<file path="config.mk">
export PLATFORM = ihp-sg13g2
export DESIGN_NAME = dds_channel_bank
export DESIGN_NICKNAME = d
export VERILOG_FILES = /design/src/rtl/fg_pkg.sv /design/src/rtl/dds_channel.sv /design/src/rtl/dds_channel_bank.sv
export SDC_FILE = /design/constraint.sdc
export NUM_CORES = 1
export LEC_CHECK = 0
export BUFFER_PORTS_ARGS = -buffer_cell sg13g2_buf_2
export CORE_ASPECT_RATIO = 1.4
export CORE_MARGIN = 25
export CORE_UTILIZATION = 55
export CTS_CLUSTER_DIAMETER = 60
export CTS_CLUSTER_SIZE = 8
export DETAILED_ROUTE_END_ITERATION = 6
export PLACE_DENSITY = 0.81
export SYNTH_ARGS = -nofsm -noshare
export SYNTH_HDL_FRONTEND = slang
export SYNTH_HIERARCHICAL = 1
export SYNTH_SLANG_ARGS = --single-unit
</file>
<file path="constraint.sdc">
create_clock -name sys_clk_i -period 10.6 [get_ports sys_clk_i]
set_input_delay 2.12 -clock sys_clk_i [delete_from_list [all_inputs] [get_ports sys_clk_i]]
set_output_delay 2.12 -clock sys_clk_i [all_outputs]
set_load 0.005 [all_outputs]
</file>
<file path="src/rtl/fg_pkg.sv">
// Shared definitions for the function-generator DDS path: waveform modes,
// configuration register selectors and reset constants.
package fg_pkg;

  typedef enum logic [1:0] {
    MODE_SAW    = 2'd0,
    MODE_TRI    = 2'd1,
    MODE_SQUARE = 2'd2,
    MODE_DC     = 2'd3
  } mode_e;

  typedef enum logic [1:0] {
    SEL_INC  = 2'd0,
    SEL_PSC  = 2'd1,
    SEL_MODE = 2'd2,
    SEL_CTRL = 2'd3
  } cfg_sel_e;

  localparam logic [7:0] DUTY_RST = 8'h80;
  localparam mode_e      MODE_RST = MODE_SAW;

  // A single channel still needs a one-bit select port.
  function automatic int chWidth(input int n);
    return (n > 1) ? $clog2(n) : 1;
  endfunction

endpackage

</file>
<file path="src/rtl/dds_channel.sv">
// One DDS channel: shadow/active configuration, sample-tick prescaler,
// phase accumulator and waveform shaper with registered DAC code output.
module dds_channel
  import fg_pkg::*;
#(
  parameter int PHASE_W = 24,
  parameter int PSC_W   = 24,
  parameter int DAC_W   = 12
) (
  input  logic             clk,
  input  logic             rst,
  input  logic             i_we,
  input  logic [1:0]       i_sel,
  input  logic [31:0]      i_data,
  input  logic             i_upd,
  output logic [DAC_W-1:0] o_code,
  output logic             o_valid,
  output logic             o_wrap
);

  logic [PHASE_W-1:0] r_shInc;
  logic [PSC_W-1:0]   r_shPsc;
  mode_e              r_shMode;
  logic [7:0]         r_shDuty;
  logic [DAC_W-1:0]   r_shLevel;
  logic               r_shEn;
  logic               r_shPrst;

  logic [PHASE_W-1:0] r_actInc;
  logic [PSC_W-1:0]   r_actPsc;
  mode_e              r_actMode;
  logic [7:0]         r_actDuty;
  logic [DAC_W-1:0]   r_actLevel;
  logic               r_actEn;

  logic [PHASE_W-1:0] r_phase;
  logic [PSC_W-1:0]   r_count;
  logic [DAC_W-1:0]   r_code;
  logic               r_valid;
  logic               r_wrap;

  logic [PHASE_W-1:0] w_nxInc;
  logic [PSC_W-1:0]   w_nxPsc;
  mode_e              w_nxMode;
  logic [7:0]         w_nxDuty;
  logic [DAC_W-1:0]   w_nxLevel;
  logic               w_nxEn;
  logic               w_nxPrst;

  logic               w_commitRst;
  logic               w_tick;
  logic [PHASE_W:0]   w_sum;
  logic [DAC_W-1:0]   w_p;
  logic [DAC_W-1:0]   w_pFold;
  logic [DAC_W-1:0]   w_shape;
  logic               w_unusedData;

  // Shadow contents as they will be after this edge, so a write landing in
  // the same cycle as a commit is carried straight into the active set.
  always_comb begin
    w_nxInc   = r_shInc;
    w_nxPsc   = r_shPsc;
    w_nxMode  = r_shMode;
    w_nxDuty  = r_shDuty;
    w_nxLevel = r_shLevel;
    w_nxEn    = r_shEn;
    w_nxPrst  = r_shPrst;
    if (i_we) begin
      case (cfg_sel_e'(i_sel))
        SEL_INC:  w_nxInc = i_data[PHASE_W-1:0];
        SEL_PSC:  w_nxPsc = i_data[PSC_W-1:0];
        SEL_MODE: begin
          w_nxMode  = mode_e'(i_data[1:0]);
          w_nxDuty  = i_data[15:8];
          w_nxLevel = i_data[16 +: DAC_W];
        end
        SEL_CTRL: begin
          w_nxEn   = i_data[0];
          w_nxPrst = i_data[1];
        end
        default: ;
      endcase
    end
  end

  assign w_unusedData = ^i_data;

  always_ff @(posedge clk or posedge rst) begin
    if (rst) begin
      r_shInc   <= '0;
      r_shPsc   <= '0;
      r_shMode  <= MODE_RST;
      r_shDuty  <= DUTY_RST;
      r_shLevel <= '0;
      r_shEn    <= 1'b0;
      r_shPrst  <= 1'b0;
    end else begin
      r_shInc   <= w_nxInc;
      r_shPsc   <= w_nxPsc;
      r_shMode  <= w_nxMode;
      r_shDuty  <= w_nxDuty;
      r_shLevel <= w_nxLevel;
      r_shEn    <= w_nxEn;
      r_shPrst  <= i_upd ? 1'b0 : w_nxPrst;
    end
  end

  always_ff @(posedge clk or posedge rst) begin
    if (rst) begin
      r_actInc   <= '0;
      r_actPsc   <= '0;
      r_actMode  <= MODE_RST;
      r_actDuty  <= DUTY_RST;
      r_actLevel <= '0;
      r_actEn    <= 1'b0;
    end else if (i_upd) begin
      r_actInc   <= w_nxInc;
      r_actPsc   <= w_nxPsc;
      r_actMode  <= w_nxMode;
      r_actDuty  <= w_nxDuty;
      r_actLevel <= w_nxLevel;
      r_actEn    <= w_nxEn;
    end
  end

  assign w_commitRst = i_upd & w_nxPrst;
  assign w_tick      = r_actEn & (r_count == r_actPsc);
  assign w_sum       = {1'b0, r_phase} + {1'b0, r_actInc};

  // The shaper looks at the post-tick phase so the code leaves with its tick.
  assign w_p     = w_sum[PHASE_W-1 -: DAC_W];
  assign w_pFold = {w_p[DAC_W-2:0], 1'b0};

  always_comb begin
    w_shape = w_p;
    case (r_actMode)
      MODE_SAW:    w_shape = w_p;
      MODE_TRI:    w_shape = w_sum[PHASE_W-1] ? ~w_pFold : w_pFold;
      MODE_SQUARE: w_shape = (w_sum[PHASE_W-1 -: 8] < r_actDuty) ? '1 : '0;
      MODE_DC:     w_shape = r_actLevel;
      default:     w_shape = w_p;
    endcase
  end

  // A phase-reset commit wins over any tick from the outgoing configuration.
  always_ff @(posedge clk or posedge rst) begin
    if (rst) begin
      r_phase <= '0;
      r_count <= '0;
      r_code  <= '0;
      r_valid <= 1'b0;
      r_wrap  <= 1'b0;
    end else begin
      r_valid <= 1'b0;
      r_wrap  <= 1'b0;
      if (w_commitRst) begin
        r_phase <= '0;
        r_count <= '0;
      end else if (r_actEn) begin
        if (w_tick) begin
          r_count <= '0;
          r_phase <= w_sum[PHASE_W-1:0];
          r_code  <= w_shape;
          r_valid <= 1'b1;
          r_wrap  <= w_sum[PHASE_W];
        end else begin
          r_count <= r_count + PSC_W'(1);
        end
      end
    end
  end

  assign o_code  = r_code;
  assign o_valid = r_valid;
  assign o_wrap  = r_wrap;

endmodule

</file>
<file path="src/rtl/dds_channel_bank.sv">
// N-channel DDS bank: routes configuration writes to the addressed channel
// and broadcasts the commit strobe to every channel.
module dds_channel_bank
  import fg_pkg::*;
#(
  parameter int N_CH    = 2,
  parameter int PHASE_W = 24,
  parameter int PSC_W   = 24,
  parameter int DAC_W   = 12,
  parameter int CH_W    = chWidth(N_CH)
) (
  input  logic                  sys_clk_i,
  input  logic                  sys_rst_i,
  input  logic                  cfg_we_i,
  input  logic [CH_W-1:0]       cfg_ch_i,
  input  logic [1:0]            cfg_sel_i,
  input  logic [31:0]           cfg_data_i,
  input  logic                  upd_i,
  output logic [N_CH*DAC_W-1:0] dds_o,
  output logic [N_CH-1:0]       dds_valid_o,
  output logic [N_CH-1:0]       wrap_o
);

  // Select values beyond the last channel match no instance and are dropped.
  for (genvar k = 0; k < N_CH; k++) begin : g_ch
    logic w_we;
    assign w_we = cfg_we_i && (cfg_ch_i == CH_W'(k));

    dds_channel #(
      .PHASE_W (PHASE_W),
      .PSC_W   (PSC_W),
      .DAC_W   (DAC_W)
    ) u_ch (
      .clk     (sys_clk_i),
      .rst     (sys_rst_i),
      .i_we    (w_we),
      .i_sel   (cfg_sel_i),
      .i_data  (cfg_data_i),
      .i_upd   (upd_i),
      .o_code  (dds_o[k*DAC_W +: DAC_W]),
      .o_valid (dds_valid_o[k]),
      .o_wrap  (wrap_o[k])
    );
  end

endmodule

</file>
<file path="ihp-sg13g2_excerpts/config.mk">
# Some lines of ihp-sg13g2/config.mk
# A value set with ?= is a default, which the design's own settings replace.
export DONT_USE_CELLS += \
sg13g2_lgcp_1 \
sg13g2_sighold \
sg13g2_slgcp_1 \
sg13g2_dfrbp_2
export IO_PLACER_V ?= Metal2
export IO_PLACER_H ?= Metal3
export CORE_MARGIN ?= 17.5
export PLACE_DENSITY ?= 0.65
export MIN_ROUTING_LAYER    ?= Metal2
export MAX_ROUTING_LAYER    ?= Metal5
</file>
<file path="ihp-sg13g2_excerpts/tech.lef">
# Some lines of ihp-sg13g2/lef/sg13g2_tech.lef
LAYER Metal2
  TYPE ROUTING ;
  DIRECTION VERTICAL ;
  PITCH 0.48 ;
  WIDTH 0.20 ;
END Metal2
LAYER Metal3
  TYPE ROUTING ;
  DIRECTION HORIZONTAL ;
  PITCH 0.42 ;
  WIDTH 0.20 ;
END Metal3
LAYER Metal4
  TYPE ROUTING ;
  DIRECTION VERTICAL ;
  PITCH 0.48 ;
  WIDTH 0.20 ;
END Metal4
LAYER Metal5
  TYPE ROUTING ;
  DIRECTION HORIZONTAL ;
  PITCH 0.42 ;
  WIDTH 0.20 ;
END Metal5
# Some lines of ihp-sg13g2/lef/sg13g2_stdcell.lef
SITE CoreSite
  CLASS CORE ;
  SIZE 0.48 BY 3.78 ;
END CoreSite
</file>
<file path="ihp-sg13g2_excerpts/setRC.tcl">
# Some lines of ihp-sg13g2/setRC.tcl
# Resistance in kohm and capacitance in pF, per um of wire. Final timing uses extracted values instead.
set_layer_rc -layer Metal2 -resistance 2.53519E-03 -capacitance 1.69121E-04
set_layer_rc -layer Metal3 -resistance 1.54329E-03 -capacitance 1.82832E-04
set_layer_rc -layer Metal4 -resistance 6.31424E-04 -capacitance 1.66454E-04
set_layer_rc -layer Metal5 -resistance 6.84051E-04 -capacitance 8.57431E-05
set_wire_rc -signal -resistance 2.07259E-03 -capacitance 1.73072E-04
set_wire_rc -clock -resistance 2.48603E-03 -capacitance 1.44812E-04
</file>
<file path="ihp-sg13g2_excerpts/cells.lib">
/* Parts of the Liberty data used for synthesis and timing (excerpt, values as in the source).
   Cells: for some kinds of gate, the type with the most instances after synthesis of run 1. It also
   covers part of the worst setup path after layout of run 1. Some of that path's arcs have their
   delay table, in full. Where several tables fit an arc's edges, the slowest sets its delay; tables
   that set no delay on this path are left out. Other cells, attributes and tables are omitted. */
/* ihp-sg13g2/lib/sg13g2_stdcell_typ_1p20V_25C.lib */
library (sg13g2_stdcell_typ_1p20V_25C) {
  delay_model : table_lookup;
  capacitive_load_unit (1,pf);
  leakage_power_unit : "1pW";
  time_unit : "1ns";
  voltage_unit : "1V";
  nom_temperature : 25;
  nom_voltage : 1.2;
  operating_conditions (sg13g2_stdcell_typ_1p20V_25C) {
    process : 1;
    temperature : 25;
    voltage : 1.2;
  }
  lu_table_template (TIMING_DELAY_7x7ds1) {
    variable_1 : input_net_transition;
    variable_2 : total_output_net_capacitance;
  }
  cell (sg13g2_a21oi_1) {
    area : 9.072;
    pin (Y) {
      direction : "output";
      function : "!((A1*A2)+B1)";
      max_capacitance : 0.3;
      timing () {
        related_pin : "A2";
        timing_sense : negative_unate;
        timing_type : combinational;
        cell_rise (TIMING_DELAY_7x7ds1) {
          index_1 ("0.0186, 0.0966, 0.174, 0.3294, 0.6408, 1.263, 2.5074");
          index_2 ("0.001, 0.0234, 0.039, 0.0648, 0.108, 0.18, 0.3");
          values ( \
            "0.0549455, 0.186451, 0.276798, 0.42621, 0.675843, 1.09195, 1.7847", \
            "0.0831245, 0.219637, 0.310125, 0.459486, 0.709508, 1.12567, 1.81979", \
            "0.100136, 0.247476, 0.338835, 0.488364, 0.738427, 1.15533, 1.84734", \
            "0.12236, 0.296557, 0.393826, 0.546295, 0.796906, 1.21322, 1.90683", \
            "0.149599, 0.375366, 0.487611, 0.654506, 0.914106, 1.33362, 2.02739", \
            "0.180584, 0.486707, 0.627909, 0.826543, 1.11728, 1.56075, 2.26428", \
            "0.221985, 0.635455, 0.826465, 1.08257, 1.43728, 1.94731, 2.70578" \
          );
        }
      }
    }
    pin (A1) {
      direction : "input";
      capacitance : 0.00301392;
      rise_capacitance : 0.00298592;
      fall_capacitance : 0.00304192;
    }
    pin (A2) {
      direction : "input";
      capacitance : 0.00304949;
      rise_capacitance : 0.00309582;
      fall_capacitance : 0.00300316;
    }
    pin (B1) {
      direction : "input";
      capacitance : 0.00287829;
      rise_capacitance : 0.0029488;
      fall_capacitance : 0.00280779;
    }
  }
  cell (sg13g2_and4_1) {
    area : 14.5152;
    pin (X) {
      direction : "output";
      function : "(A*B*C*D)";
      max_capacitance : 0.3;
      timing () {
        related_pin : "D";
        timing_sense : positive_unate;
        timing_type : combinational;
        cell_rise (TIMING_DELAY_7x7ds1) {
          index_1 ("0.0186, 0.0966, 0.174, 0.3294, 0.6408, 1.263, 2.5074");
          index_2 ("0.001, 0.0234, 0.039, 0.0648, 0.108, 0.18, 0.3");
          values ( \
            "0.139669, 0.222515, 0.268042, 0.340424, 0.460277, 0.659686, 0.992166", \
            "0.167619, 0.250848, 0.296248, 0.368772, 0.488779, 0.688332, 1.02136", \
            "0.188147, 0.272422, 0.317811, 0.390374, 0.51056, 0.710065, 1.04319", \
            "0.219707, 0.306693, 0.352879, 0.425586, 0.545731, 0.74549, 1.07782", \
            "0.266848, 0.358678, 0.406037, 0.478739, 0.599117, 0.799065, 1.13135", \
            "0.328531, 0.433812, 0.482444, 0.556144, 0.67682, 0.876498, 1.209", \
            "0.406744, 0.535035, 0.590055, 0.667628, 0.790693, 0.991839, 1.32368" \
          );
        }
      }
    }
    pin (A) {
      direction : "input";
      capacitance : 0.00236977;
      rise_capacitance : 0.0023564;
      fall_capacitance : 0.00238314;
    }
    pin (B) {
      direction : "input";
      capacitance : 0.00249579;
      rise_capacitance : 0.00253026;
      fall_capacitance : 0.00246131;
    }
    pin (C) {
      direction : "input";
      capacitance : 0.00249119;
      rise_capacitance : 0.00253497;
      fall_capacitance : 0.00244741;
    }
    pin (D) {
      direction : "input";
      capacitance : 0.00249915;
      rise_capacitance : 0.00255237;
      fall_capacitance : 0.00244592;
    }
  }
  cell (sg13g2_dfrbpq_1) {
    area : 48.9888;
    cell_leakage_power : 510.516;
    pin (Q) {
      direction : "output";
      function : "IQ";
      max_capacitance : 0.3;
    }
    pin (CLK) {
      direction : "input";
      capacitance : 0.00276968;
      rise_capacitance : 0.00296935;
      fall_capacitance : 0.00253673;
    }
    pin (D) {
      direction : "input";
      capacitance : 0.00141962;
      rise_capacitance : 0.00140953;
      fall_capacitance : 0.00142972;
    }
    pin (RESET_B) {
      direction : "input";
      capacitance : 0.00508666;
      rise_capacitance : 0.00509659;
      fall_capacitance : 0.00507838;
    }
    ff (IQ,IQN) {
      clear : "RESET_B'";
      clocked_on : "CLK";
      next_state : "D";
    }
  }
  cell (sg13g2_mux2_1) {
    area : 18.144;
    cell_leakage_power : 246.339;
    pin (X) {
      direction : "output";
      function : "(!S*A0)+(S*A1)";
      max_capacitance : 0.3;
      timing () {
        related_pin : "S";
        timing_sense : negative_unate;
        timing_type : combinational;
        when : "(A0 * !A1)";
        cell_rise (TIMING_DELAY_7x7ds1) {
          index_1 ("0.0186, 0.0966, 0.174, 0.3294, 0.6408, 1.263, 2.5074");
          index_2 ("0.001, 0.0234, 0.039, 0.0648, 0.108, 0.18, 0.3");
          values ( \
            "0.115562, 0.184804, 0.228487, 0.300162, 0.420002, 0.619189, 0.950864", \
            "0.148863, 0.218209, 0.261906, 0.333675, 0.453421, 0.652689, 0.984593", \
            "0.169573, 0.238893, 0.282511, 0.354227, 0.473924, 0.673092, 1.00505", \
            "0.198968, 0.268352, 0.312032, 0.383808, 0.503451, 0.702602, 1.03451", \
            "0.239616, 0.309238, 0.352924, 0.424786, 0.544443, 0.743686, 1.07545", \
            "0.291374, 0.361519, 0.405289, 0.477068, 0.596893, 0.796155, 1.12786", \
            "0.354329, 0.426147, 0.46997, 0.541779, 0.661602, 0.861093, 1.19323" \
          );
        }
      }
    }
    pin (A0) {
      direction : "input";
      capacitance : 0.00278055;
      rise_capacitance : 0.00282301;
      fall_capacitance : 0.00273808;
    }
    pin (A1) {
      direction : "input";
      capacitance : 0.00288461;
      rise_capacitance : 0.0029269;
      fall_capacitance : 0.00284232;
    }
    pin (S) {
      direction : "input";
      capacitance : 0.00505031;
      rise_capacitance : 0.00509659;
      fall_capacitance : 0.00500403;
    }
  }
  cell (sg13g2_nand2_1) {
    area : 7.2576;
    cell_leakage_power : 81.2456;
    pin (Y) {
      direction : "output";
      function : "!(A*B)";
      max_capacitance : 0.3;
    }
    pin (A) {
      direction : "input";
      capacitance : 0.00288593;
      rise_capacitance : 0.00292764;
      fall_capacitance : 0.00284422;
    }
    pin (B) {
      direction : "input";
      capacitance : 0.00297812;
      rise_capacitance : 0.00309603;
      fall_capacitance : 0.0028602;
    }
  }
  cell (sg13g2_nor2_1) {
    area : 7.2576;
    cell_leakage_power : 82.9235;
    pin (Y) {
      direction : "output";
      function : "!(A+B)";
      max_capacitance : 0.3;
    }
    pin (A) {
      direction : "input";
      capacitance : 0.00304068;
      rise_capacitance : 0.00301218;
      fall_capacitance : 0.00306918;
    }
    pin (B) {
      direction : "input";
      capacitance : 0.00291906;
      rise_capacitance : 0.00299277;
      fall_capacitance : 0.00284534;
    }
  }
  cell (sg13g2_xnor2_1) {
    area : 14.5152;
    cell_leakage_power : 194.767;
    pin (Y) {
      direction : "output";
      function : "!(A^B)";
      max_capacitance : 0.3;
    }
    pin (A) {
      direction : "input";
      capacitance : 0.00562179;
      rise_capacitance : 0.00565498;
      fall_capacitance : 0.0055886;
    }
    pin (B) {
      direction : "input";
      capacitance : 0.00508831;
      rise_capacitance : 0.00510961;
      fall_capacitance : 0.00506701;
    }
  }
}
</file>
Word-level counts from Yosys, hierarchy flattened
Cells that the tools add are included.
{"block": "totals", "register_bits": 410, "input_bits": 39, "out_inout_bits": 28, "word_cells": 135}
{"block": "classes", "add_sub_neg": 4, "n_lt_le_gt_ge": 2, "n_eq_ne": 11, "muxes": 60, "n_bitwise": 9, "n_reduce_logical": 13}
{"operator": "two-way mux 24 bit", "count": 20}
{"operator": "two-way mux 12 bit", "count": 8}
{"operator": "case mux 12 bit (4 select lines)", "count": 2}
{"operator": "adder 24 x 24 -> 25 bit", "count": 2}
{"operator": "adder 24 x 1 -> 24 bit (second input constant)", "count": 2}
{"operator": "== test 24 bit", "count": 2}
{"operator": "two-way mux 8 bit", "count": 4}
{"operator": "inverter 12 bit", "count": 2}
{"operator": "two-way mux 1 bit", "count": 22}
{"operator": "less-than comparator 8 bit", "count": 2}
{"operator": "== test 2 bit (second input constant)", "count": 6}
{"operator": "two-way mux 2 bit", "count": 4}
{"operator": "nonzero test 2 bit", "count": 4}
{"operator": "== test 2 x 1 -> 1 bit (second input constant)", "count": 3}
{"operator": "zero test 2 bit", "count": 3}
{"operator": "AND reduction 3 bit", "count": 2}
{"operator": "AND 1 bit", "count": 4}
{"operator": "AND reduction 2 bit", "count": 2}
{"operator": "inverter 1 bit", "count": 3}
{"operator": "logical AND 1 bit", "count": 2}

Depth between registers and ports, before layout
Gate-level depths: netlist of run 1.
{"block": "depth", "word_depth": 6, "ltp_mapped": 16}

Modules after synthesis
The synthesis of run 1 kept the hierarchy.
{"mod": "dds_channel at g_ch[0].u_ch", "instances": 1, "cells_each": 1036, "area_each_um2": 19549.4}
{"mod": "dds_channel at g_ch[1].u_ch", "instances": 1, "cells_each": 995, "area_each_um2": 18941.4}
{"mod": "dds_channel_bank", "instances": 1, "cells_each": 2, "area_each_um2": 21.8}

Worst setup path before layout of run 1
OpenSTA, ideal clock, no wires.
{"block": "synth_timing", "path_kind": "in2reg", "startpoint": "in cfg_we_i", "endpoint": "reg g_ch[0].u_ch.r_count[23]", "arrival_time_ns": 4.226, "setup_slack_ns": 6.252, "path_stages": 16, "n_path_buf": 3, "path_cell_list": "nor2b_2 -> nand3_1 -> mux2_1 -> nand2_1 -> a21oi_1 -> and4_1 -> and4_1 -> buf_1 -> and4_1 -> and4_1 -> buf_1 -> and4_1 -> buf_1 -> nand4_1 -> xor2_1 -> nor2_1"}
{"block": "synth_via", "elab_chain_cells": 4, "elab_cells_between_ends": 5, "cone_classes": "mux: 2; bitwise: 1; reduce/logical: 2"}
{"item": "start, declared", "line": "dds_channel_bank.sv:14", "text": "input logic cfg_we_i,"}
{"item": "logical AND 1 bit *", "line": "dds_channel_bank.sv:27", "text": "assign w_we = cfg_we_i && (cfg_ch_i == CH_W'(k));"}
{"item": "two-way mux 1 bit *", "line": "dds_channel.sv:68", "text": "if (i_we) begin"}
{"item": "AND 1 bit *", "line": "dds_channel.sv:126", "text": "assign w_commitRst = i_upd & w_nxPrst;"}
{"item": "two-way mux 24 bit or nonzero test 2 bit (tied branches)"}
{"item": "end signal, assigned", "line": "dds_channel.sv:167", "text": "r_count <= r_count + PSC_W'(1);"}
{"item": "end, declared", "line": "dds_channel.sv:37", "text": "logic [PSC_W-1:0] r_count;"}
Every way passes the cells marked *; elsewhere a longest branch is shown, timed or not.
A chain may end at the register's enable or synchronous reset.

Final worst setup path of run 1
{"block": "layout_timing", "startpoint": "in cfg_we_i", "endpoint": "reg g_ch[0].u_ch.r_count[23]"}
{"block": "layout_via", "elab_chain_cells": 4, "elab_cells_between_ends": 5, "cone_classes": "mux: 2; bitwise: 1; reduce/logical: 2"}
{"item": "logical AND 1 bit *", "line": "dds_channel_bank.sv:27"}
{"item": "named net g_ch[0].w_we", "line": "dds_channel_bank.sv:26", "text": "logic w_we;"}
{"item": "two-way mux 1 bit *", "line": "dds_channel.sv:68"}
{"item": "AND 1 bit *", "line": "dds_channel.sv:126"}
{"item": "two-way mux 24 bit or nonzero test 2 bit (tied branches)"}
The timed path passes the listed nets; every way through them passes the cells marked *.

Use of the excerpt's cells after synthesis of run 1
{"lib_cell": "dfrbpq_1", "count": 410, "area_um2": 20085.4}
{"lib_cell": "mux2_1", "count": 269, "area_um2": 4880.7}
{"lib_cell": "nor2_1", "count": 171, "area_um2": 1241.0}
{"lib_cell": "nand2_1", "count": 137, "area_um2": 994.3}
{"lib_cell": "xnor2_1", "count": 136, "area_um2": 1974.1}
{"lib_cell": "a21oi_1", "count": 78, "area_um2": 707.6}
{"lib_cell": "and4_1", "count": 12, "area_um2": 174.2}
{"lib_cell": "types not in the excerpt (31)", "count": 820, "area_um2": 8455.3}
{"lib_cell": "all cells", "count": 2033, "area_um2": 38512.6}

Worst setup path after layout of run 1, arc by arc
Extracted parasitics: loads include the wires, and delays are computed at the effective capacitance, not at the whole load.
{"block": "layout_path_start", "path_kind": "in2reg", "input_arrival_ns": 2.1200}
{"lib_cell": "buf_2", "pins": "A -> X", "edges": "rise -> rise", "input_wire_delay_ns": 0.0001, "input_slew_ns": 0.0001, "fanout": 2, "load_pF": 0.0077, "cell_delay_ns": 0.0574}
{"lib_cell": "nor2b_2", "pins": "B_N -> Y", "edges": "rise -> rise", "input_wire_delay_ns": 0.0001, "input_slew_ns": 0.0264, "fanout": 3, "load_pF": 0.0232, "cell_delay_ns": 0.1478}
{"lib_cell": "nand3_1", "pins": "B -> Y", "edges": "rise -> fall", "input_wire_delay_ns": 0.0007, "input_slew_ns": 0.1103, "fanout": 2, "load_pF": 0.0147, "cell_delay_ns": 0.1715}
{"lib_cell": "mux2_1", "pins": "S -> X", "edges": "fall -> rise", "input_wire_delay_ns": 0.0002, "input_slew_ns": 0.1455, "fanout": 3, "load_pF": 0.0142, "cell_delay_ns": 0.2028}
{"lib_cell": "nand2_1", "pins": "B -> Y", "edges": "rise -> fall", "input_wire_delay_ns": 0.0001, "input_slew_ns": 0.0723, "fanout": 4, "load_pF": 0.0388, "cell_delay_ns": 0.2168}
{"lib_cell": "a21oi_1", "pins": "A2 -> Y", "edges": "fall -> rise", "input_wire_delay_ns": 0.0004, "input_slew_ns": 0.2255, "fanout": 3, "load_pF": 0.0154, "cell_delay_ns": 0.2075}
{"lib_cell": "and4_1", "pins": "D -> X", "edges": "rise -> rise", "input_wire_delay_ns": 0.0002, "input_slew_ns": 0.1655, "fanout": 3, "load_pF": 0.0162, "cell_delay_ns": 0.2429}
{"lib_cell": "and4_1", "pins": "D -> X", "edges": "rise -> rise", "input_wire_delay_ns": 0.0002, "input_slew_ns": 0.0892, "fanout": 4, "load_pF": 0.0174, "cell_delay_ns": 0.2258}
{"lib_cell": "and4_1", "pins": "D -> X", "edges": "rise -> rise", "input_wire_delay_ns": 0.0001, "input_slew_ns": 0.0935, "fanout": 3, "load_pF": 0.0169, "cell_delay_ns": 0.2256}
{"lib_cell": "and4_1", "pins": "D -> X", "edges": "rise -> rise", "input_wire_delay_ns": 0.0002, "input_slew_ns": 0.0918, "fanout": 4, "load_pF": 0.0183, "cell_delay_ns": 0.2301}
{"lib_cell": "and4_1", "pins": "D -> X", "edges": "rise -> rise", "input_wire_delay_ns": 0.0002, "input_slew_ns": 0.0973, "fanout": 6, "load_pF": 0.0282, "cell_delay_ns": 0.2649}
{"lib_cell": "nand4_1", "pins": "C -> Y", "edges": "rise -> fall", "input_wire_delay_ns": 0.0005, "input_slew_ns": 0.1319, "fanout": 1, "load_pF": 0.0064, "cell_delay_ns": 0.1577}
{"lib_cell": "xor2_1", "pins": "B -> X", "edges": "fall -> fall", "input_wire_delay_ns": 0.0001, "input_slew_ns": 0.1128, "fanout": 1, "load_pF": 0.0037, "cell_delay_ns": 0.1240}
{"lib_cell": "nor2_1", "pins": "B -> Y", "edges": "fall -> rise", "input_wire_delay_ns": 0.0000, "input_slew_ns": 0.0577, "fanout": 1, "load_pF": 0.0044, "cell_delay_ns": 0.0683}
{"block": "layout_path_end", "arrival_time_ns": 4.6660, "required_ns": 10.7564, "setup_slack_ns": 6.0904}

==> results of run 1 <==
final cells by class:
cell class / instances / area share, %
clock buffers: 68 / 7.23
clock inverters: 3 / 0.0478
inverters: 72 / 0.939
multi-input cells: 1395 / 39.4
flip-flops and latches: 410 / 48.1
repair buffers: 229 / 4.25
power by group:
| part | internal, W | switching [W] |
|---|---|---|
| clock | 0.000912 | 0.000457 |
| combinational | 0.000441 | 0.000551 |
| sequential | 0.00250 | 0.000174 |
how the worst min path moves through the flow:
stage	from	end	cells after the start	slack (ns)
floorplan	g_ch[0].u_ch/r_shPsc[15]$_DFF_PP0_	g_ch[0].u_ch/r_shPsc[15]$_DFF_PP0_	2	0.27
global placement	g_ch[0].u_ch/r_shPsc[15]$_DFF_PP0_	g_ch[0].u_ch/r_shPsc[15]$_DFF_PP0_	2	0.29
detailed placement	g_ch[1].u_ch/o_code[0]$_DFFE_PP0P_	g_ch[1].u_ch/o_code[0]$_DFFE_PP0P_	2	0.29
CTS	g_ch[1].u_ch/o_code[6]$_DFFE_PP0P_	g_ch[1].u_ch/o_code[6]$_DFFE_PP0P_	2	0.30
global route	g_ch[1].u_ch/o_code[4]$_DFFE_PP0P_	g_ch[1].u_ch/o_code[4]$_DFFE_PP0P_	2	0.32
finish	g_ch[0].u_ch/r_shPsc[15]$_DFF_PP0_	g_ch[0].u_ch/r_shPsc[15]$_DFF_PP0_	2	0.30
layer usage:
metal   wire (µm)  up-vias  global-route usage [%]
Metal3      26600      610                    12.1
Metal4       4860       13                   0.789
Metal1          -     7574                       -
Metal2      40800     7379                    26.2
Metal5        153        -                  0.0616
worst max-delay path, delay by kind of cell:
| family | cells | cell delay [ns] |
|---|---|---|
| AOI/OAI and AO/OA | 1 | 0.21 |
| and+or+nand+nor | 10 | 1.96 |
| buffers and inverters | 1 | 0.06 |
| muxes | 1 | 0.20 |
| xor gates and xnor gates | 1 | 0.12 |
stage by stage:
stage	instances	hold slack (ns)	cell area (µm²)	utilization (%)
4_1_cts	2177	0.302	41700	60.3
6_report	2177	0.297	41700	60.3
3_3_place_gp	2106	0.287	38700	55.9
3_5_place_dp	2106	0.292	38700	55.9
2_1_floorplan	2033	0.270	38500	-
5_1_grt	2177	0.315	41700	60.3
state kept, by name, summed over array words and instances (netlist names), 24 cells and up:
register	cells
g_ch.u_ch/r_count	48
g_ch.u_ch/r_actPsc	48
g_ch.u_ch/r_shInc	48
g_ch.u_ch/r_phase	48
g_ch.u_ch/r_actInc	48
g_ch.u_ch/r_shPsc	48
g_ch.u_ch/r_actLevel	24
g_ch.u_ch/r_shLevel	24
g_ch.u_ch/o_code	24
cells in the final DEF (no fill, tap or decap):
cell,count
sg13g2_o21ai_1,115
sg13g2_nand2b_2,1
sg13g2_nor2b_2,1
sg13g2_a21oi_2,4
sg13g2_or2_2,1
sg13g2_a21oi_1,78
sg13g2_buf_8,3
sg13g2_a22oi_1,44
sg13g2_buf_1,167
sg13g2_a221oi_1,30
sg13g2_and4_1,12
sg13g2_inv_2,2
sg13g2_and2_1,51
sg13g2_or3_1,14
sg13g2_nand2b_1,28
sg13g2_nand2_1,137
sg13g2_buf_2,62
sg13g2_nand3_1,39
sg13g2_nand3b_1,8
sg13g2_nor2_2,1
sg13g2_xor2_1,75
sg13g2_mux2_2,1
sg13g2_nor2_1,171
sg13g2_nor2b_1,26
sg13g2_nor3_2,3
sg13g2_nor4_2,4
sg13g2_mux2_1,269
sg13g2_nor4_1,20
sg13g2_xnor2_1,136
sg13g2_nor3_1,36
sg13g2_nand4_1,27
sg13g2_a21o_1,21
sg13g2_buf_16,65
sg13g2_inv_1,73
sg13g2_or2_1,20
sg13g2_dfrbpq_1,410
sg13g2_and3_1,17
sg13g2_or4_1,5
cell families after synthesis:
family | share of synthesized area [%]
AO/OA/AOI/OAI | 7.76
XOR/XNOR | 7.95
buffers and inverters | 5.16
flip-flops | 52.2
multiplexers | 12.7
AND/OR/NAND/NOR | 14.3
==> summary.txt, run 1 <==
RUN STATUS
----------------------------------------------------------------------------------------------------
Result of the run                                                                          completed

PLACED DESIGN
----------------------------------------------------------------------------------------------------
Number of port buffers                                                                            62
Global placer's final weighted congestion                                                      0.512
Worst setup slack after placement                                                            5.86 ns
DP Wirelength                                                                               54500 µm

FLOW RUN
----------------------------------------------------------------------------------------------------
Max-Cap Viols                                                                                      0

SYNTH
----------------------------------------------------------------------------------------------------
Average cell area after synthesis                                                           18.9 µm²
Main flop type after synthesis                                                          sg13g2_dfrbpq_1
YS warnings                                                                                        5
Count of mapped cells out of synthesis                                                          2033
Cell accounting for the most synthesized area                                           sg13g2_dfrbpq_1
Fraction of the yosys area taken by sequential cells                                           52.2%
Number of synthesized register bits                                                              410
Synth cell types                                                                                  38
Cell area after technology mapping                                                         38500 µm²
Share of the synthesized area in the top cell type                                             52.2%
Leading cell type by number of instances after synthesis                                sg13g2_dfrbpq_1
Main area contributors after synthesis                                                  sg13g2_dfrbpq_1 52%, sg13g2_mux2_1 13%, sg13g2_xnor2_1 5.1%, sg13g2_nor2_1 3.2%, sg13g2_xor2_1 2.8%
Synthesized Nets                                                                                2072
Top cells by count, synth                                                               410 x sg13g2_dfrbpq_1, 269 x sg13g2_mux2_1, 171 x sg13g2_nor2_1, 137 x sg13g2_nand2_1, 136 x sg13g2_xnor2_1

SETUP PATH
----------------------------------------------------------------------------------------------------
Critical-path maximum fanout                                                                       6
Critical path type                                                                      primary input to flip-flop
Most frequent cell on the critical path                                                 sg13g2_and4_1
Worst reg2reg endpoint                                                                  g_ch[0].u_ch/o_code[2]$_DFFE_PP0P_
Critical path launch point                                                                  cfg_we_i
Destination of the critical timing path                                                 g_ch[0].u_ch/r_count[23]$_DFFE_PP0P_
Startpoint of the worst register-to-register path                                       g_ch[0].u_ch/r_actInc[11]$_DFFE_PP0P_
List of cells traversed by the critical path                                            buf_2, nor2b_2, nand3_1, mux2_1, nand2_1, a21oi_1, and4_1, and4_1, and4_1, and4_1, and4_1, nand4_1, xor2_1, nor2_1
Endpoint kind of the worst setup timing path                                               flip-flop
Slowest cell delay on critical path                                                          0.26 ns
CP required                                                                                 10.76 ns
Crit path max-delay cell type                                                           sg13g2_and4_1
Data arrival, critical path                                                                  4.67 ns
Reg2reg path depth                                                                                14
Startpoint type of the worst setup path                                                 primary input
R2R Setup Slk                                                                                6.93 ns

STA
----------------------------------------------------------------------------------------------------
FMAX                                                                                       0.222 GHz
Post-route clock skew                                                                      0.0121 ns
Crit share post-route                                                                          42.5%
Setup tns final                                                                                 0 ns
Setup-violating endpoint count in the final report                                                 0
Fin. Hold Viols                                                                                    0
Final worst path period need                                                                 4.51 ns
Transition time of the tightest slew-check pin                                              0.664 ns
RSZ-0062 raised after global routing                                                           false
Max Transition Viols Final                                                                         0
Relative slew margins                                                                          73.5%
Post-route setup slack                                                                       6.09 ns
Number of max-fanout violations in the final report                                                0

POWER AND IR DROP
----------------------------------------------------------------------------------------------------
Total chip power                                                                           0.00503 W
Lkg Pwr                                                                                      2030 nW
Total power divided by cell area                                                          121 nW/µm²
Peak ir drop on the vdd network                                                              3.15 mV

CTS
----------------------------------------------------------------------------------------------------
Number of clock sinks                                                                            410
Post-CTS repair timing setup buffer count                                                          0
Clock-pin slew reported for the worst setup and hold paths after clock tree synthesis        0.02 ns
CTS max path bufs                                                                                  3
H-tree Lvls                                                                                        3
TritonCTS buffer count                                                                            62
Number of instances resized during post-cts repair                                                 0
Clock tree from TritonCTS                                                                       done
Cts hold-fix bufs                                                                                  0
Clock Tree Root                                                                         sg13g2_buf_16
Latest clock arrival within the worst-skew pair                                              0.29 ns

ROUTE
----------------------------------------------------------------------------------------------------
1st-iter DRT viols                                                                              1325
Via/cell ratio                                                                                  7.15
Total Wirelength                                                                            72400 µm
Via count                                                                                      15.6k
Antenna Violating Nets Remaining                                                                   0
Detailed-route DRC error count                                                                     0
Routed wirelength normalized by instance count                                               33.3 µm
TritonRoute pass-1 iters                                                                           5

GRT
----------------------------------------------------------------------------------------------------
Maximum number of pins on one net before global-route repair                                       9
Global route overflow                                                                              0
Number of antenna violations at the first check in global routing                                  0
Total routing resource utilization after global routing                                        9.40%
Number of global-route vias before repair                                                      15.1k
Wire length of the first global-routing pass                                               111000 µm

FINISH
----------------------------------------------------------------------------------------------------
Antenna fix cells                                                                                  0
Fillcell total                                                                                  3249
Share of layout cells above drive strength 1                                                   6.80%
Footprint of the multi-input gates                                                         16400 µm²
Layout overhead on the synthesized area                                                        8.36%
Sequential cell area                                                                       20100 µm²
Final-stage net count                                                                           2209

HOLD PATH
----------------------------------------------------------------------------------------------------
Type of the worst min-delay path                                                        flip-flop to flip-flop

FLOORPLAN
----------------------------------------------------------------------------------------------------
Initial cell density of the core                                                               55.7%
Top-Level Pins                                                                                    67
Count of standard-cell rows                                                                       82
Total die area                                                                             99400 µm²
Floorplan die width                                                                           274 µm
Core Box Area                                                                              69200 µm²
Die Ht                                                                                        363 µm
Tapcell count                                                                                      0

No activity file was read; power rests on OpenSTA's default activity.
==> inputs of run 2 (changes only) <==
--- a/config.mk
+++ b/config.mk
@@ -12,7 +12,7 @@
 export CTS_CLUSTER_DIAMETER = 60
 export CTS_CLUSTER_SIZE = 8
 export DETAILED_ROUTE_END_ITERATION = 6
-export PLACE_DENSITY = 0.81
+export PLACE_DENSITY = 0.84
 export SYNTH_ARGS = -nofsm -noshare
 export SYNTH_HDL_FRONTEND = slang
 export SYNTH_HIERARCHICAL = 1
==> constraint.sdc (replaced) <==
create_clock -name sys_clk_i -period 3.7 [get_ports sys_clk_i]
set_input_delay 0.74 -clock sys_clk_i [delete_from_list [all_inputs] [get_ports sys_clk_i]]
set_output_delay 0.74 -clock sys_clk_i [all_outputs]
set_load 0.005 [all_outputs]
==> run 2 against run 1 <==
- clock skew down 0.0044 ns
- worst setup slack got worse by 5.6 ns
- critical path depth up 2
- utilization up 0.10 points
- via count increased by 2.1%
- wire length rose by 1.6%
- flip-flop and latch count stayed put
- final area up 0.17%
- critical endpoint is now g_ch[0].u_ch/o_code[4]$_DFFE_PP0P_
- highest routed layer is now Metal4
==> summary.txt, run 2 (same netlist as run 1, synthesis figures left out) <==
RUN STATUS
----------------------------------------------------------------------------------------------------
Result of the run                                                                          completed

FLOORPLAN
----------------------------------------------------------------------------------------------------
Initial cell density of the core                                                               55.7%
Tapcell count                                                                                      0
Top-Level Pins                                                                                    67
Die Ht                                                                                        363 µm
Core Box Area                                                                              69200 µm²
Total die area                                                                             99400 µm²
Floorplan die width                                                                           274 µm
Count of standard-cell rows                                                                       82

SETUP PATH
----------------------------------------------------------------------------------------------------
Critical path launch point                                                              g_ch[0].u_ch/r_actInc[1]$_DFFE_PP0P_
R2R Setup Slk                                                                                0.46 ns
Reg2reg path depth                                                                                16
Destination of the critical timing path                                                 g_ch[0].u_ch/o_code[4]$_DFFE_PP0P_
Critical-path maximum fanout                                                                       8
Worst reg2reg endpoint                                                                  g_ch[0].u_ch/o_code[4]$_DFFE_PP0P_
Endpoint kind of the worst setup timing path                                               flip-flop
Startpoint of the worst register-to-register path                                       g_ch[0].u_ch/r_actInc[1]$_DFFE_PP0P_
CP required                                                                                  3.85 ns
Startpoint type of the worst setup path                                                    flip-flop
Data arrival, critical path                                                                  3.39 ns
Critical path type                                                                      flip-flop to flip-flop

CTS
----------------------------------------------------------------------------------------------------
Clock-pin slew reported for the worst setup and hold paths after clock tree synthesis        0.03 ns
Cts hold-fix bufs                                                                                  0
TritonCTS buffer count                                                                            62
Post-CTS repair timing setup buffer count                                                          0
Latest clock arrival within the worst-skew pair                                              0.28 ns
Clock tree from TritonCTS                                                                       done
Clock Tree Root                                                                         sg13g2_buf_16
Number of clock sinks                                                                            410
Number of instances resized during post-cts repair                                                 0
CTS max path bufs                                                                                  3
H-tree Lvls                                                                                        3

STA
----------------------------------------------------------------------------------------------------
Post-route clock skew                                                                     0.00771 ns
Fin. Hold Viols                                                                                    0
Final worst path period need                                                                 3.24 ns
Relative slew margins                                                                          74.2%
Max Transition Viols Final                                                                         0
RSZ-0062 raised after global routing                                                           false
Setup-violating endpoint count in the final report                                                 0
Number of max-fanout violations in the final report                                                0
Setup tns final                                                                                 0 ns
Transition time of the tightest slew-check pin                                              0.648 ns
FMAX                                                                                       0.308 GHz
Crit share post-route                                                                          87.6%

FINISH
----------------------------------------------------------------------------------------------------
Share of layout cells above drive strength 1                                                   6.73%
Final-stage net count                                                                           2217
Antenna fix cells                                                                                  0
Most used cells in the layout excluding fill and tap cells                              410 x sg13g2_dfrbpq_1, 269 x sg13g2_mux2_1, 175 x sg13g2_buf_1
Final non-filler cell area                                                                 41800 µm²
Most common cell after layout, fill and taps aside                                      sg13g2_dfrbpq_1
Layout overhead on the synthesized area                                                        8.55%

GRT
----------------------------------------------------------------------------------------------------
Number of global-route vias before repair                                                      15.3k
Number of antenna violations at the first check in global routing                                  0
Global route overflow                                                                              0
Total routing resource utilization after global routing                                        9.49%
Wire length of the first global-routing pass                                               112000 µm
Maximum number of pins on one net before global-route repair                                       9

ROUTE
----------------------------------------------------------------------------------------------------
1st-iter DRT viols                                                                              1084
Via/cell ratio                                                                                  7.29
Via count                                                                                      15.9k
Detailed-route DRC error count                                                                     0
TritonRoute pass-1 iters                                                                           5
Antenna Violating Nets Remaining                                                                   0
Total Wirelength                                                                            73600 µm
Routed wirelength normalized by instance count                                               33.7 µm

PLACED DESIGN
----------------------------------------------------------------------------------------------------
DP Wirelength                                                                               55300 µm
Number of port buffers                                                                            62
Area post-placement                                                                        38800 µm²
Global placer's final weighted congestion                                                      0.504

POWER AND IR DROP
----------------------------------------------------------------------------------------------------
P_int                                                                                       0.0111 W
Total chip power                                                                            0.0144 W
Part of the total power dissipated in combinational logic                                      19.8%
Sequential power share                                                                         53.0%
Net switching share of the total power                                                         23.5%
Portion of total power attributed to the clock network                                         27.2%
Lkg Pwr                                                                                      2020 nW
Total power divided by cell area                                                          346 nW/µm²
Switching power                                                                            0.00339 W
Peak ir drop on the vdd network                                                              5.49 mV

HOLD PATH
----------------------------------------------------------------------------------------------------
Type of the worst min-delay path                                                        flip-flop to flip-flop

FLOW RUN
----------------------------------------------------------------------------------------------------
Max-Cap Viols                                                                                      0

==> run 2: changes by cell type in the layout (fill, tap and decap cells not counted), sizes merged <==
| cell | before | now |
|---|---|---|
| inv | 75 | 74 |
| buf | 297 | 304 |
==> run 2: cell type report <==
| type | instances | area, µm² |
|---|---|---|
| clock buffers | 67 | 3040 |
| flip-flops and latches | 410 | 20100 |
| clock inverters | 2 | 10.9 |
| fillers | 3270 | 27400 |
| repair buffers | 237 | 1830 |
| inverters | 72 | 396 |
| multi-input cells | 1395 | 16400 |
==> run 2: how the worst min path moves through the flow <==
stage | from | end | slack, ns | depth (start not counted)
floorplan | g_ch[0].u_ch/r_shPsc[15]$_DFF_PP0_ | g_ch[0].u_ch/r_shPsc[15]$_DFF_PP0_ | 0.27 | 2
global placement | g_ch[0].u_ch/r_shPsc[15]$_DFF_PP0_ | g_ch[0].u_ch/r_shPsc[15]$_DFF_PP0_ | 0.28 | 2
detailed placement | g_ch[1].u_ch/o_code[10]$_DFFE_PP0P_ | g_ch[1].u_ch/o_code[10]$_DFFE_PP0P_ | 0.29 | 2
CTS | g_ch[1].u_ch/o_code[10]$_DFFE_PP0P_ | g_ch[1].u_ch/o_code[10]$_DFFE_PP0P_ | 0.30 | 2
global route | g_ch[1].u_ch/o_code[6]$_DFFE_PP0P_ | g_ch[1].u_ch/o_code[6]$_DFFE_PP0P_ | 0.32 | 2
finish | g_ch[1].u_ch/o_code[10]$_DFFE_PP0P_ | g_ch[1].u_ch/o_code[10]$_DFFE_PP0P_ | 0.31 | 2
==> run 2: per-stage QoR <==
stage	setup WS (ns)	cells	hold WS [ns]	util (%)
after floorplan	0.732	2033	0.270	-
after CTS	0.455	2183	0.301	60.4
after detailed placement	0.291	2114	0.292	56.0
final	0.458	2183	0.305	60.4
after global routing	0.187	2183	0.322	60.4
after global placement	0.464	2114	0.284	56.0
==> run 2: critical path, stage by stage, from the launching register on <==
cell,delay (ns)
sg13g2_dfrbpq_1,0.22
sg13g2_a22oi_1,0.12
sg13g2_o21ai_1,0.18
sg13g2_a221oi_1,0.24
sg13g2_a21o_1,0.24
sg13g2_a221oi_1,0.17
sg13g2_buf_1,0.24
sg13g2_buf_1,0.19
sg13g2_a21oi_1,0.08
sg13g2_or3_1,0.18
sg13g2_a221oi_1,0.36
sg13g2_buf_1,0.24
sg13g2_buf_1,0.23
sg13g2_xor2_1,0.16
sg13g2_o21ai_1,0.08
sg13g2_a21oi_1,0.11
sg13g2_o21ai_1,0.06
==> run 2: metal layers <==
metal / routed length, µm / global-route usage (%)
Metal2: 40600 / 26.5
Metal3: 27000 / 12.1
Metal4: 6000 / 1.10
Metal5: 0 / 0
==> run 2: power groups by stage <==
stage          Sequential (W)  Combinational [W]  Clock (W)
5_1_grt               0.00773            0.00312    0.00408
4_1_cts               0.00765            0.00283    0.00393
2_1_floorplan         0.00744            0.00247          0
3_3_place_gp          0.00764            0.00268          0
3_5_place_dp          0.00768            0.00279          0
6_report              0.00766            0.00287    0.00392
==> inputs of run 3 (changes only) <==
--- a/config.mk
+++ b/config.mk
@@ -7,7 +7,7 @@
 export LEC_CHECK = 0
 export BUFFER_PORTS_ARGS = -buffer_cell sg13g2_buf_2
 export CORE_ASPECT_RATIO = 1.4
-export CORE_MARGIN = 25
+export CORE_MARGIN = 20
 export CORE_UTILIZATION = 55
 export CTS_CLUSTER_DIAMETER = 60
 export CTS_CLUSTER_SIZE = 8
==> run 3 against run 2 <==
- fmax up 0.96%
- sequential share of layout area about the same
- combinational power barely moved
- register-to-register slack improved by 0.03 ns
- die area is 6.3% lower
- non-clock buffer count unchanged
- first-iteration DRC count rose by 0.55%
==> summary.txt, run 3 (same netlist as run 1, synthesis figures left out) <==
FINISH
----------------------------------------------------------------------------------------------------
Fillcell total                                                                                  3244
Antenna fix cells                                                                                  0
Share of the core filled with cells                                                            60.4%
Footprint of the multi-input gates                                                         16400 µm²
Most used cells in the layout excluding fill and tap cells                              410 x sg13g2_dfrbpq_1, 269 x sg13g2_mux2_1, 171 x sg13g2_nor2_1
Final-stage net count                                                                           2217
Layout overhead on the synthesized area                                                        8.54%
Share of layout cells above drive strength 1                                                   7.10%
Sequential cell area                                                                       20100 µm²
Most common cell after layout, fill and taps aside                                      sg13g2_dfrbpq_1

FLOORPLAN
----------------------------------------------------------------------------------------------------
Die Ht                                                                                        353 µm
Top-Level Pins                                                                                    67
Floorplan die width                                                                           264 µm
Total die area                                                                             93100 µm²
Tapcell count                                                                                      0
Core Box Area                                                                              69200 µm²
Initial cell density of the core                                                               55.7%
Count of standard-cell rows                                                                       82

STA
----------------------------------------------------------------------------------------------------
Final worst path period need                                                                 3.21 ns
Number of max-fanout violations in the final report                                                0
Setup tns final                                                                                 0 ns
Post-route clock skew                                                                      0.0104 ns
Fin. Hold Viols                                                                                    0
Crit share post-route                                                                          86.8%
RSZ-0062 raised after global routing                                                           false
Transition time of the tightest slew-check pin                                              0.763 ns
Setup-violating endpoint count in the final report                                                 0
Post-route setup slack                                                                      0.489 ns
Relative slew margins                                                                          69.6%
FMAX                                                                                       0.311 GHz
Max Transition Viols Final                                                                         0

POWER AND IR DROP
----------------------------------------------------------------------------------------------------
Sequential power share                                                                         53.0%
Portion of total power attributed to the clock network                                         27.2%
Total power divided by cell area                                                          345 nW/µm²
Switching power                                                                            0.00336 W
Part of the total power dissipated in combinational logic                                      19.8%
Total chip power                                                                            0.0144 W
Lkg Pwr                                                                                      2030 nW
P_int                                                                                       0.0110 W
Peak ir drop on the vdd network                                                              5.20 mV
Net switching share of the total power                                                         23.4%

PLACED DESIGN
----------------------------------------------------------------------------------------------------
DP Wirelength                                                                               53000 µm
Number of port buffers                                                                            62
Global placer's final weighted congestion                                                      0.480
Worst setup slack after placement                                                           0.350 ns

GRT
----------------------------------------------------------------------------------------------------
Number of antenna violations at the first check in global routing                                  0
Number of global-route vias before repair                                                      15.1k
Global route overflow                                                                              0
Total routing resource utilization after global routing                                        9.88%
Wire length of the first global-routing pass                                               109000 µm
Maximum number of pins on one net before global-route repair                                       9

SETUP PATH
----------------------------------------------------------------------------------------------------
Data arrival, critical path                                                                  3.37 ns
Endpoint kind of the worst setup timing path                                               flip-flop
Startpoint type of the worst setup path                                                    flip-flop
R2R Setup Slk                                                                                0.49 ns
Destination of the critical timing path                                                 g_ch[0].u_ch/o_code[5]$_DFFE_PP0P_
CP required                                                                                  3.85 ns
Critical-path maximum fanout                                                                       8
Startpoint of the worst register-to-register path                                       g_ch[0].u_ch/r_actInc[1]$_DFFE_PP0P_
Critical path type                                                                      flip-flop to flip-flop
Reg2reg path depth                                                                                13
Worst reg2reg endpoint                                                                  g_ch[0].u_ch/o_code[5]$_DFFE_PP0P_
Critical path launch point                                                              g_ch[0].u_ch/r_actInc[1]$_DFFE_PP0P_

CTS
----------------------------------------------------------------------------------------------------
Clock-pin slew reported for the worst setup and hold paths after clock tree synthesis        0.02 ns
Clock Tree Root                                                                         sg13g2_buf_16
Post-CTS repair timing setup buffer count                                                          0
H-tree Lvls                                                                                        3
TritonCTS buffer count                                                                            62
Clock tree from TritonCTS                                                                       done
CTS max path bufs                                                                                  3
Cts hold-fix bufs                                                                                  0
Latest clock arrival within the worst-skew pair                                              0.29 ns
Number of instances resized during post-cts repair                                                 0
Number of clock sinks                                                                            410

ROUTE
----------------------------------------------------------------------------------------------------
Antenna Violating Nets Remaining                                                                   0
TritonRoute pass-1 iters                                                                           4
Routed wirelength normalized by instance count                                               32.5 µm
Via/cell ratio                                                                                  7.16
1st-iter DRT viols                                                                              1090
Detailed-route DRC error count                                                                     0
Total Wirelength                                                                            71100 µm
Via count                                                                                      15.6k

HOLD PATH
----------------------------------------------------------------------------------------------------
Type of the worst min-delay path                                                        flip-flop to flip-flop
Startpoint of the tightest hold check path                                              g_ch[1].u_ch/o_code[8]$_DFFE_PP0P_

RUN STATUS
----------------------------------------------------------------------------------------------------
Result of the run                                                                          completed

FLOW RUN
----------------------------------------------------------------------------------------------------
Max-Cap Viols                                                                                      0

-- run 3: cell types whose count changed in the layout (fill, tap and decap cells not counted) --
| cell | change |
|---|---|
| sg13g2_buf_1 | -6 |
| sg13g2_buf_16 | -1 |
| sg13g2_buf_2 | +6 |
| sg13g2_buf_8 | +1 |
| sg13g2_inv_1 | -1 |
| sg13g2_inv_2 | +2 |
-- run 3: how the worst min path moves through the flow --
stage | to | slack (ns) | depth (start not counted)
after detailed placement | g_ch[1].u_ch/o_code[8]$_DFFE_PP0P_ | 0.30 | 2
final | g_ch[1].u_ch/o_code[8]$_DFFE_PP0P_ | 0.31 | 2
after global routing | g_ch[0].u_ch/r_actLevel[2]$_DFFE_PP0P_ | 0.33 | 1
after floorplan | g_ch[0].u_ch/r_shPsc[15]$_DFF_PP0_ | 0.27 | 2
after CTS | g_ch[1].u_ch/o_code[8]$_DFFE_PP0P_ | 0.31 | 2
after global placement | g_ch[1].u_ch/o_code[2]$_DFFE_PP0P_ | 0.29 | 2
-- run 3: per-layer routing --
metal   vias to the layer above  share of wire, %  wire length, µm  GRT usage [%]
Metal1                     7601                 -                -              -
Metal2                     7411                56            39700           27.3
Metal5                        -             0.027               19              0
Metal3                      624                37            26500           13.0
Metal4                        4               6.8             4860          0.640
-- run 3: layout make-up --
type	count	area share, %
Multi-Input combinational cell	1395	39.3
Clock inverter	3	0.0477
Clock buffer	67	7.22
Timing Repair Buffer	237	4.41
Sequential cell	410	48.0
Inverter	72	0.946
-- run 3: worst max-delay path, stage by stage, from the launching register on --
cell	delay [ns]
sg13g2_dfrbpq_1	0.21
sg13g2_a22oi_1	0.13
sg13g2_o21ai_1	0.21
sg13g2_a221oi_1	0.28
sg13g2_a21o_1	0.20
sg13g2_a221oi_1	0.40
sg13g2_a22oi_1	0.19
sg13g2_and2_1	0.13
sg13g2_a221oi_1	0.38
sg13g2_or3_1	0.19
sg13g2_nand3b_1	0.15
sg13g2_o21ai_1	0.26
sg13g2_buf_1	0.23
sg13g2_o21ai_1	0.10
-- run 3: metrics by stage --
stage          instance area, µm²  cells  hold WS (ns)
2_1_floorplan               38500   2033         0.270
3_3_place_gp                38800   2114         0.291
3_5_place_dp                38800   2114         0.298
4_1_cts                     41800   2184         0.308
5_1_grt                     41800   2184         0.325
6_report                    41800   2184         0.307
-- run 3: power by group through the flow --
stage | Combinational [W] | Clock (W) | Sequential [W]
floorplan | 0.00247 | 0 | 0.00744
detailed placement | 0.00277 | 0 | 0.00766
global route | 0.00311 | 0.00408 | 0.00771
CTS | 0.00281 | 0.00392 | 0.00764
global placement | 0.00265 | 0 | 0.00763
finish | 0.00285 | 0.00391 | 0.00764
